File: src/rtl/vga_wb_arb_pkg.sv
`default_nettype none
// +----------------------------------------------------------------------+
// | vga_wb_arb_pkg                                                       |
// | Shared types and constants for the VGA WISHBONE read arbiter.        |
// | Rev 1.0                                                              |
// +----------------------------------------------------------------------+
package vga_wb_arb_pkg;

  typedef enum logic [1:0] {
    IDLE    = 2'd0,
    BUS     = 2'd1,
    RECOVER = 2'd2
  } arb_state_t;

  localparam int         STARVE_W = 4;
  localparam int         ADR_W    = 30;
  localparam logic [7:0] WDOG_MAX = 8'd255;

endpackage
`default_nettype wire

File: src/rtl/vga_arb_pick.sv
`default_nettype none
// +----------------------------------------------------------------------+
// | vga_arb_pick                                                         |
// | One-hot winner select: starved requesters first, then lowest index.  |
// | Rev 1.0                                                              |
// +----------------------------------------------------------------------+
module vga_arb_pick
  import vga_wb_arb_pkg::*;
#(
  parameter int NREQ = 3
) (
  input  logic [NREQ-1:0] i_req,
  input  logic [NREQ-1:0] i_at_lim,
  output logic [NREQ-1:0] o_gnt
);

  logic [NREQ-1:0] w_src;

  // Isolating the lowest set bit of the candidate set gives index-0-first priority.
  assign w_src = (|i_at_lim) ? i_at_lim : i_req;
  assign o_gnt = w_src & (~w_src + NREQ'(1));

endmodule
`default_nettype wire

File: src/rtl/vga_wb_arbiter.sv
`default_nettype none
// +----------------------------------------------------------------------+
// | vga_wb_arbiter                                                       |
// | Burst-granting WISHBONE read arbiter with starvation override.       |
// | Optional BUS watchdog enabled by macro VGA_WB_ARB_TIMEOUT_EN.        |
// | Rev 1.0                                                              |
// +----------------------------------------------------------------------+
module vga_wb_arbiter
  import vga_wb_arb_pkg::*;
#(
  parameter int NREQ       = 3,
  parameter int STARVE_LIM = 8
) (
  input  logic                    CLK_I,
  input  logic                    nRESET,
  input  logic                    RST_I,
  input  logic                    ena,
  input  logic [NREQ-1:0]         req_i,
  input  logic [NREQ-1:0]         last_i,
  input  logic [NREQ*ADR_W-1:0]   adr_i,
  output logic [NREQ-1:0]         gnt_o,
  output logic [NREQ-1:0]         ack_o,
  output logic [NREQ-1:0]         err_o,
  output logic                    CYC_O,
  output logic                    STB_O,
  output logic                    CAB_O,
  output logic                    WE_O,
  output logic [3:0]              SEL_O,
  output logic [ADR_W-1:0]        ADR_O,
  input  logic                    ACK_I,
  input  logic                    ERR_I,
  output logic                    SINT
);

  localparam logic [STARVE_W-1:0] c_starve_lim = STARVE_W'(STARVE_LIM);

  arb_state_t          r_state;
  logic [NREQ-1:0]     r_gnt;
  logic                r_cyc;
  logic                r_cab;
  logic                r_sint;
  logic [STARVE_W-1:0] r_starve [NREQ];

  logic [NREQ-1:0]     w_at_lim;
  logic [NREQ-1:0]     w_win;
  logic [ADR_W-1:0]    w_adr;
  logic                w_live;
  logic                w_tmo;
  logic                w_fault;
  logic                w_own_req;
  logic                w_own_last;

  generate
    for (genvar k = 0; k < NREQ; k++) begin : g_lim
      assign w_at_lim[k] = req_i[k] && (r_starve[k] == c_starve_lim);
    end
  endgenerate

  vga_arb_pick #(.NREQ(NREQ)) u_pick (
    .i_req    (req_i),
    .i_at_lim (w_at_lim),
    .o_gnt    (w_win)
  );

  always_comb begin
    w_adr = '0;
    for (int k = 0; k < NREQ; k++) begin
      if (r_gnt[k]) w_adr = w_adr | adr_i[k*ADR_W +: ADR_W];
    end
  end

  assign w_live     = ena && !RST_I;
  assign w_fault    = ERR_I || w_tmo;
  assign w_own_req  = |(req_i & r_gnt);
  assign w_own_last = |(last_i & r_gnt);

`ifdef VGA_WB_ARB_TIMEOUT_EN
  logic [7:0] r_wdog;

  always_ff @(posedge CLK_I or negedge nRESET) begin
    if (!nRESET) begin
      r_wdog <= '0;
    end else if (!w_live || r_state != BUS || ACK_I || ERR_I) begin
      r_wdog <= '0;
    end else if (r_wdog != WDOG_MAX) begin
      r_wdog <= r_wdog + 8'd1;
    end
  end

  assign w_tmo = (r_state == BUS) && (r_wdog == WDOG_MAX);
`else
  assign w_tmo = 1'b0;
`endif

  always_ff @(posedge CLK_I or negedge nRESET) begin
    if (!nRESET) begin
      r_state <= IDLE;
      r_gnt   <= '0;
      r_cyc   <= 1'b0;
      r_cab   <= 1'b0;
      r_sint  <= 1'b0;
      for (int k = 0; k < NREQ; k++) r_starve[k] <= '0;
    end else if (!w_live) begin
      r_state <= IDLE;
      r_gnt   <= '0;
      r_cyc   <= 1'b0;
      r_cab   <= 1'b0;
      r_sint  <= 1'b0;
      for (int k = 0; k < NREQ; k++) r_starve[k] <= '0;
    end else begin
      case (r_state)
        IDLE: begin
          if (|req_i) begin
            r_state <= BUS;
            r_gnt   <= w_win;
            r_cyc   <= 1'b1;
            r_cab   <= ~|(last_i & w_win);
            // Losers that are still waiting age; everyone else starts fresh.
            for (int k = 0; k < NREQ; k++) begin
              if (req_i[k] && !w_win[k])
                r_starve[k] <= (r_starve[k] == c_starve_lim) ? c_starve_lim
                                                              : r_starve[k] + STARVE_W'(1);
              else
                r_starve[k] <= '0;
            end
          end
        end
        BUS: begin
          if (w_fault || (ACK_I && w_own_last) || (!ACK_I && !w_own_req)) begin
            r_state <= RECOVER;
            r_gnt   <= '0;
            r_cyc   <= 1'b0;
            r_cab   <= 1'b0;
            if (w_fault) r_sint <= 1'b1;
          end else begin
            r_cab <= ~w_own_last;
          end
        end
        RECOVER: begin
          r_state <= IDLE;
        end
        default: begin
          r_state <= IDLE;
          r_gnt   <= '0;
          r_cyc   <= 1'b0;
          r_cab   <= 1'b0;
        end
      endcase
    end
  end

  assign gnt_o = r_gnt;
  assign ack_o = r_gnt & {NREQ{w_live && ACK_I && !w_fault}};
  assign err_o = r_gnt & {NREQ{w_live && w_fault}};
  assign CYC_O = r_cyc;
  assign STB_O = r_cyc;
  assign CAB_O = r_cab;
  assign WE_O  = 1'b0;
  assign SEL_O = 4'b1111;
  assign ADR_O = w_adr;
  assign SINT  = r_sint;

endmodule
`default_nettype wire

File: config.mk
export PLATFORM = asap7
export DESIGN_NAME = vga_wb_arbiter
export DESIGN_NICKNAME = d
export VERILOG_FILES = /design/src/rtl/vga_wb_arb_pkg.sv /design/src/rtl/vga_arb_pick.sv /design/src/rtl/vga_wb_arbiter.sv
export SDC_FILE = /design/constraint.sdc
export NUM_CORES = 1
export LEC_CHECK = 0
export ABC_AREA = 1
export BUFFER_PORTS_ARGS = -buffer_cell BUFx4_ASAP7_75t_R
export CAP_MARGIN = 10
export CORE_UTILIZATION = 25
export CORNER = TC
export CTS_BUF_LIST = BUFx8_ASAP7_75t_R
export CTS_CLUSTER_SIZE = 40
export DETAILED_ROUTE_END_ITERATION = 7
export SKIP_CTS_REPAIR_TIMING = 1
export SLEW_MARGIN = 20
export SYNTH_ARGS = -nofsm -noshare
export SYNTH_HDL_FRONTEND = slang
export SYNTH_SLANG_ARGS = --single-unit
File: constraint.sdc
# times in ps, capacitances in fF
create_clock -name CLK_I -period 310 [get_ports CLK_I]
set_input_delay 62 -clock CLK_I [delete_from_list [all_inputs] [get_ports CLK_I]]
set_output_delay 62 -clock CLK_I [all_outputs]
set_load 10 [all_outputs]
Word-level counts from Yosys, hierarchy flattened
Index checks and enable logic that the tools add are counted.
Widths: inputs -> output; s select.
- equality and inequality tests: 13
- $add $sub $neg: 4
- bitwise operators: 10
- multiplexer cells: 33
- reductions and logical operators: 33
- operators by type and width (operator ; count):
    $mux 30 ; 3
    $or 30x30->30 ; 2
    $mux 12 ; 3
    $mux 4 ; 6
    $and 3x3->3 ; 6
    $reduce_or 3->1 ; 5
    $add 4x1->4 const B ; 3
    $eq 4x4->1 const B ; 3
    $logic_and 1x1->1 ; 12
    $mux 3 ; 4
    $mux 1 ; 10
    $pmux 3 s3 ; 1
    $logic_not 1->1 ; 8
    $ne 2x1->1 const B ; 4
    $mux 2 ; 3
    $ne 3x3->1 const B ; 2
    $pmux 1 s3 ; 2
    $reduce_and 2->1 ; 3
    $reduce_and 3->1 ; 2
    $ne 2x2->1 const B ; 2
    $pmux 2 s2 ; 1
    $add 3x1->3 const B ; 1
    $not 3->3 ; 1
    $eq 2x1->1 const B ; 1
    other kinds (4) ; 5
- output and inout bits: 48
- input bits: 102
- bits in registers: 20
- logic and storage cells: 101

Longest topological paths before layout
Gate-level depths: netlist of run 1.
- depth in word-level cells: 13
- mapped depth: 10
- gate-level depth less buffers: 10

Hierarchy
Synthesis of run 1 repeated with hierarchy kept, for this count alone.
- cell total of the unflattened synthesis: 250
- area total of the unflattened synthesis: 29.364 sq um
- modules (own cells, without submodules) (module ; times used ; cells each ; area an instance (sq um) ; seq. area each (sq um)):
    vga_wb_arbiter ; 1 ; 239 ; 28.125 ; 7.582
    vga_arb_pick ; 1 ; 11 ; 1.239 ; 0.000

Worst setup path before layout of run 1
OpenSTA, ideal clock, no wires.
- path kind: register to output
- start: register r_gnt[0] (netlist: gnt_o[0])
- end: output port ADR_O[10]
- required time: 248.0 ps
- path slack: 22.6 ps
- buffers on the path: 1
- arrival time: 225.4 ps
- cell stages (with the launch flop): 5
- path through: DFFASRHQNx1 > INVx1 > BUFx2 > AO22x1 > AO21x1
- word-level cells in the longest chain between the ends: 5
- ends and longest elaborated chain (element ; line ; RTL):
    from (decl) ; vga_wb_arbiter.sv:38 ; logic [NREQ-1:0] r_gnt;
    from (signal assigned) ; vga_wb_arbiter.sv:115 ; r_gnt <= w_win;
    $mux 30 * ; vga_wb_arbiter.sv:68 ; if (r_gnt[k]) w_adr = w_adr | adr_i[k*ADR_W +: ADR_W];
    $or 30x30->30 ; vga_wb_arbiter.sv:68 ;
    $mux 30 * ; vga_wb_arbiter.sv:68 ;
    $or 30x30->30 ; vga_wb_arbiter.sv:68 ;
    $mux 30 * ; vga_wb_arbiter.sv:68 ;
    to (decl) ; vga_wb_arbiter.sv:29 ; output logic [ADR_W-1:0] ADR_O,
Mark *: on every way between the ends. The rest lies on a longest branch, timed or not.

Final worst setup path of run 1
- start: register r_gnt[0] (netlist: gnt_o[0])
- end: output port ADR_O[7]
The elaborated chain is that of the path after synthesis.

==> results of run 1 <==
-- power by group through the flow --
stage	registers [mW]	clock network [mW]	logic (mW)
after global routing	0.0531	0.0716	0.139
final	0.0529	0.0692	0.135
after floorplan	0.0560	0	0.0754
after CTS	0.0529	0.0700	0.134
after global placement	0.0538	0	0.133
after detailed placement	0.0540	0	0.134
-- metrics by stage --
step	setup WS [ps]	hold WS [ps]	util, %
floorplan	22.6	40.8	-
global placement	25.3	67.7	40.2
detailed placement	21.3	68.3	40.2
CTS	-12.9	22.7	40.8
global route	0.204	24.1	41.3
finish	7.68	21.8	41.3
-- cell families (layout without fill, tap and decap cells) --
| group | count (synthesis) | in the layout | share of synthesized area (%) |
|---|---|---|---|
| buffers and inverters | 48 | 189 | 9.35 |
| XOR/XNOR | 5 | 5 | 2.68 |
| other | 2 | 25 | 0.292 |
| flip-flops | 20 | 20 | 25.3 |
| AO/OA/AOI/OAI | 95 | 95 | 36.1 |
| AND/OR/NAND/NOR | 72 | 72 | 26.3 |
-- path summary, 6_finish.rpt --
kind,endpoint,slack (ps),cells past startpoint
max in group asynchronous,CAB_O,272,1
worst max-delay path,ADR_O[7],8,5
min in group CLK_I,CAB_O,58,4
worst min register to register,SINT,68,2
worst min-delay path,r_starve[8],22,1
worst max register to register,r_starve[6],31,8
-- state kept, by name (all words and copies together) (netlist names) --
| register | count |
|---|---|
| SINT | 1 |
| gnt_o | 3 |
| CAB_O | 1 |
| r_starve | 12 |
| CYC_O | 1 |
| r_state | 2 |
-- placed cells by master, fill, tap and decap left out, types with 2 or more instances in the layout --
cell type,Yosys,layout
INVx2,5,8
OR2x2,2,2
NOR3x1,3,3
XOR2x2,5,5
NAND2x2,7,7
AND3x1,2,2
TIEHIx1,1,24
OA21x2,5,5
AND4x1,3,3
NAND3x2,2,2
BUFx3,1,3
BUFx8,0,4
NOR2x1,15,15
INVx1,25,22
NOR2x2,3,3
OR4x1,2,2
BUFx6f,1,5
OAI21x1,8,8
AND2x2,10,10
NAND2x1,13,13
OR3x1,6,6
AO21x1,33,33
BUFx4,0,141
BUFx4f,0,5
DFFASRHQNx1,20,20
AO22x1,34,34
AOI21x1,6,6
NAND3x1,3,3
OAI22x1,5,5
-- synth_stat cells, types with 3 or more instances --
library cell	n	area (µm²)
OAI21x1	8	0.933
NAND2x1	13	1.14
XOR2x2	5	0.802
OR3x1	6	0.525
BUFx2	15	1.09
AND2x2	10	0.875
NOR3x1	3	0.481
NAND3x1	3	0.481
AOI21x1	6	0.700
NAND2x2	7	1.02
DFFASRHQNx1	20	7.58
OA21x2	5	0.510
INVx2	5	0.292
AND4x1	3	0.306
NOR2x2	3	0.437
OAI22x1	5	0.729
AO22x1	34	4.46
AO21x1	33	2.89
INVx1	25	1.09
NOR2x1	15	1.31
-- metal layers --
layer  vias to the layer above  global-route usage, %
M7                           -                      0
M6                           0                      0
M5                           0                   1.85
M4                          33                   3.06
M3                         208                   12.5
M2                        1528                   15.5
M1                        1140                      -
-- critical path, delay by kind of cell (launching register included) --
| family | cells | cell delay [ps] |
|---|---|---|
| AOI/OAI and AO/OA | 2 | 51 |
| buffers and inverters | 3 | 79 |
| DFF | 1 | 64 |
-- cell type report --
class	instances	area [µm²]
Tap cell	80	2.33
Tie cell	25	1.09
Inverter	31	1.52
Clock buffer	4	0.700
Multi-Input combinational cell	172	19.5
Timing Repair Buffer	154	16.0
Fill cell	597	69.2
Sequential cell	20	7.58
==> out/qor.csv, run 1 <==
metric,value,unit
ys_seq_area_share,25.3,%
worst-path-max-fanout,9,
yosysWarnings,1,
combPwrFrac,52.5,%
hold_viol,0,
portBuffers,144,
finalNonFillerCells,486,
cp-start-kind,register,
dr_wl_m3,409,µm
grt_start_max_net_pins,31,
p_sw,0.100,mW
root_buffer,BUFx8,
nets,509,
criticalPathCategory,register to output port,
finalMaxSlewViolations,0,
io_pins,150,
crit_required,248,ps
p_leak,47.7,nW
via_per_inst,5.99,
skew,1.97,ps
drv_cap,0,
path_clk_slew,16,ps
grt-ovfl-total,0,
grt_pass1_vias,2797,
ir_drop,2.11,mV
power_frac_seq,20.6,%
area_delta_synth_final,62.5,%
r2r-start,r_starve[0],
cts_buffers,3,
start_util,25.4,%
grt_pass1_wl,1430,µm
worstSetupStartpoint,gnt_o[0],
cp.arrival,240,ps
cp-end-kind,output port,
max_stage_delay,64,ps
clock.fmax,3310,MHz
wl_per_cell,1.99,µm
ys_ff_latch,20,
dp.cells,479,
setup_tns,0,ps
drt_wl_total,965,µm
yosysUniqueCellTypes,34,
postPlaceCellArea,47.4,µm²
dp_hpwl,823,µm
insertion_delay,45,ps
cp_slowest_cell,DFFASRHQNx1,
die_w,12.9,µm
routabilityCongestion,0.517,
hold_class,input port to async pin,
ys_async_sr_fraction,100,%
route.m4.wl,171,µm
setup_viol,0,
ant_nets,0,
clockBufferDepth,2,
die_area,167,µm²
switching_share,39.0,%
num_rows,40,
core,118,µm²
firstDrtPassIters,2,
htree_levels,1,
n_antenna_cell,0,
die_y,12.9,µm
drcViolationCount,0,
cts_tree,done,
rsz0062_at_grt,false,
highest_layer,M5,
synth_area,29.9,µm²
relSlewSlack,81.3,%
drive_gt1_share,50.2,%
grt_use_total,6.69,%
drt-m2-wl,354,µm
num_vias,2909,
clkPwrFrac,26.9,%
worst_pin_slew,59.7,ps
internal_power,0.157,mW
path_cells,INVx2 -> BUFx4f -> AO22x1 -> AO21x1 -> BUFx4,
p_total,0.257,mW
synthFlopType,DFFASRHQNx1,
synth.avg_cell_area,0.124,µm²
drt-initial-drc-count,40,
postSynthCellCount,242,
cts.sinks,20,
min_period,302,ps
design_area,48.7,µm²
outcome,completed,
p_per_area,5280,nW/µm²
finalCritPeriodShare,97.5,%
No activity file was read; power rests on OpenSTA's default activity.
==> run 2, diff against run 1 <==
==> constraint.sdc (replaced) <==
# times in ps, capacitances in fF
create_clock -name CLK_I -period 310 [get_ports CLK_I]
set_input_delay 0 -clock CLK_I [delete_from_list [all_inputs] [get_ports CLK_I]]
set_output_delay 0 -clock CLK_I [all_outputs]
set_load 10 [all_outputs]
==> run 2 against run 1 <==
Net effect: combinational power about the same; worst setup slack improved by 27 ps; largest power group unchanged; routed wire length decreased by 0.93%; clock skew increased by 0.24 ps; worst hold slack got worse by 20 ps; count of clock-buffer cells in the layout unchanged; die area unchanged.
==> out/qor.csv, run 2 (synthesized netlist as in run 1, its figures left out) <==
metric,value,unit,change
postPlaceCellArea,47.1,µm²,-0.62%
r2r-end,r_starve[4],,
path_buf_inv,0,,-3
regMostFlops,r_starve,,
max_stage_delay,79,ps,+16 ps
cts_buffers,3,,unchanged
path_cells,NAND2x2 -> NOR2x2 -> NAND2x2 -> NAND3x1 -> AOI21x1 -> NOR2x1 -> OR3x1 -> AOI21x1,,
finalCritPeriodShare,88.9,%,-8.7 points
num_rows,40,,unchanged
criticalPathCategory,register to register,,
skew,2.21,ps,+0.236 ps
multi_input_area,19.5,µm²,unchanged
grt_start_max_net_pins,35,,+13%
root_buffer,BUFx8,,
start_util,25.4,%,unchanged
clock.fmax,3630,MHz,+9.7%
p_per_area,5320,nW/µm²,+0.73%
routabilityCongestion,0.501,,-3.1%
critPathCapture,r_starve[4],,
worstSetupStartpoint,r_starve[0],,
outcome,completed,,
die_y,12.9,µm,unchanged
path_delay_family,simple AND/OR/NAND/NOR gates,,
crit_required,337,ps,+89 ps
cts_tree,done,,
drv_cap,0,,unchanged
cp.arrival,303,ps,+62 ps
cp_slowest_cell,DFFASRHQNx1,,
num_vias,2933,,+0.83%
p_leak,45.9,nW,-3.8%
finalMaxSlewViolations,0,,unchanged
dp_hpwl,801,µm,-2.7%
hold_viol,0,,unchanged
clockBufferDepth,2,,unchanged
drive_gt1_share,49.4,%,-0.86 points
largest_reg_flops,12,,unchanged
path_clk_slew,16,ps,about the same
grt_pass1_wl,1440,µm,+0.63%
relSlewSlack,72.3,%,-9.1 points
grt_pass1_vias,2812,,+0.54%
area_delta_synth_final,60.6,%,
n_antenna_cell,0,,unchanged
layout_common_cells,"144 x BUFx4, 34 x AO22x1, 33 x AO21x1",,
grt_use_total,6.69,%,about the same
core,118,µm²,unchanged
ff2ff_path_depth,8,,unchanged
nets,508,,-0.20%
portBuffers,144,,unchanged
ir_drop,2.06,mV,-2.4%
drt_wl_total,956,µm,-0.93%
rsz0062_at_grt,false,,
wl_per_cell,1.97,µm,-0.73%
seqCellArea,7.58,µm²,unchanged
io_pins,150,,unchanged
drcViolationCount,0,,unchanged
cp-start-kind,register,,
post-place-ws,30.7,ps,+9.35 ps
crit_cells,8,,+3
dp.cells,477,,-0.42%
die_w,12.9,µm,unchanged
htree_levels,1,,unchanged
rrSetupSlack,35,ps,+3 ps
hold_class,input port to async pin,,
r2r-start,r_starve[0],,
cts.sinks,20,,unchanged
cp-end-kind,register,,
worst_pin_slew,88.8,ps,+29.1 ps
setup_viol,0,,unchanged
grt-ovfl-total,0,,unchanged
layout_commonest_cell,BUFx4,,
design_area,48.1,µm²,-1.2%
setup_tns,0,ps,unchanged
firstDrtPassIters,3,,+1
drt-initial-drc-count,22,,-45%
via_per_inst,6.05,,+1.0%
fin_ws,34.5,ps,+26.9 ps
worst-path-max-fanout,4,,-5
utilization,40.8,%,-0.50 points
insertion_delay,45,ps,about the same
die_area,167,µm²,unchanged
finalNonFillerCells,485,,-0.21%
min_period,275,ps,-26.9 ps
ant_nets,0,,unchanged
n_fill_cell,595,,-0.34%
run 2: power by group:
| part | switching (mW) | internal [mW] |
|---|---|---|
| Clock | 0.0256 | 0.0437 |
| Combinational | 0.0712 | 0.0621 |
| Sequential | 0.00313 | 0.0500 |
run 2: worst min path at each step:
stage / start / end / slack [ps]
floorplan: nRESET / CAB_O / -21
finish: nRESET / r_starve[9] / 2
CTS: nRESET / r_starve[8] / -40
global route: nRESET / r_starve[8] / 4
detailed placement: nRESET / r_starve[8] / 11
global placement: nRESET / r_starve[8] / 11
run 2: per-stage QoR:
step,power [mW],hold slack (ps)
after floorplan,0.131,-21.2
after global placement,0.187,11.0
after detailed placement,0.187,10.9
after CTS,0.257,-39.5
after global routing,0.264,4.34
final,0.256,1.71
run 2: layer usage:
metal | share of wire, % | track usage (%) | vias up | routed length [µm]
M1 | - | - | 1138 | -
M2 | 37 | 15.0 | 1549 | 350
M3 | 43 | 12.8 | 210 | 412
M4 | 17 | 3.40 | 36 | 167
M5 | 2.7 | 1.66 | 0 | 26
M6 | 0 | 0 | 0 | 0
M7 | 0 | 0 | - | 0
run 2: cell type report:
type	count	share of cell area, %
Timing Repair Buffer	153	32.1
Inverter	31	3.06
Tap cell	80	4.85
Sequential cell	20	15.8
Tie cell	25	2.27
Clock buffer	4	1.46
Multi-Input combinational cell	172	40.5
run 2: worst reg2reg max path, stage by stage, from the launching register on:
cell         delay [ps]
DFFASRHQNx1          79
NAND2x2              31
NOR2x2               20
NAND2x2              15
NAND3x1              15
AOI21x1              24
NOR2x1               17
OR3x1                41
AOI21x1              16
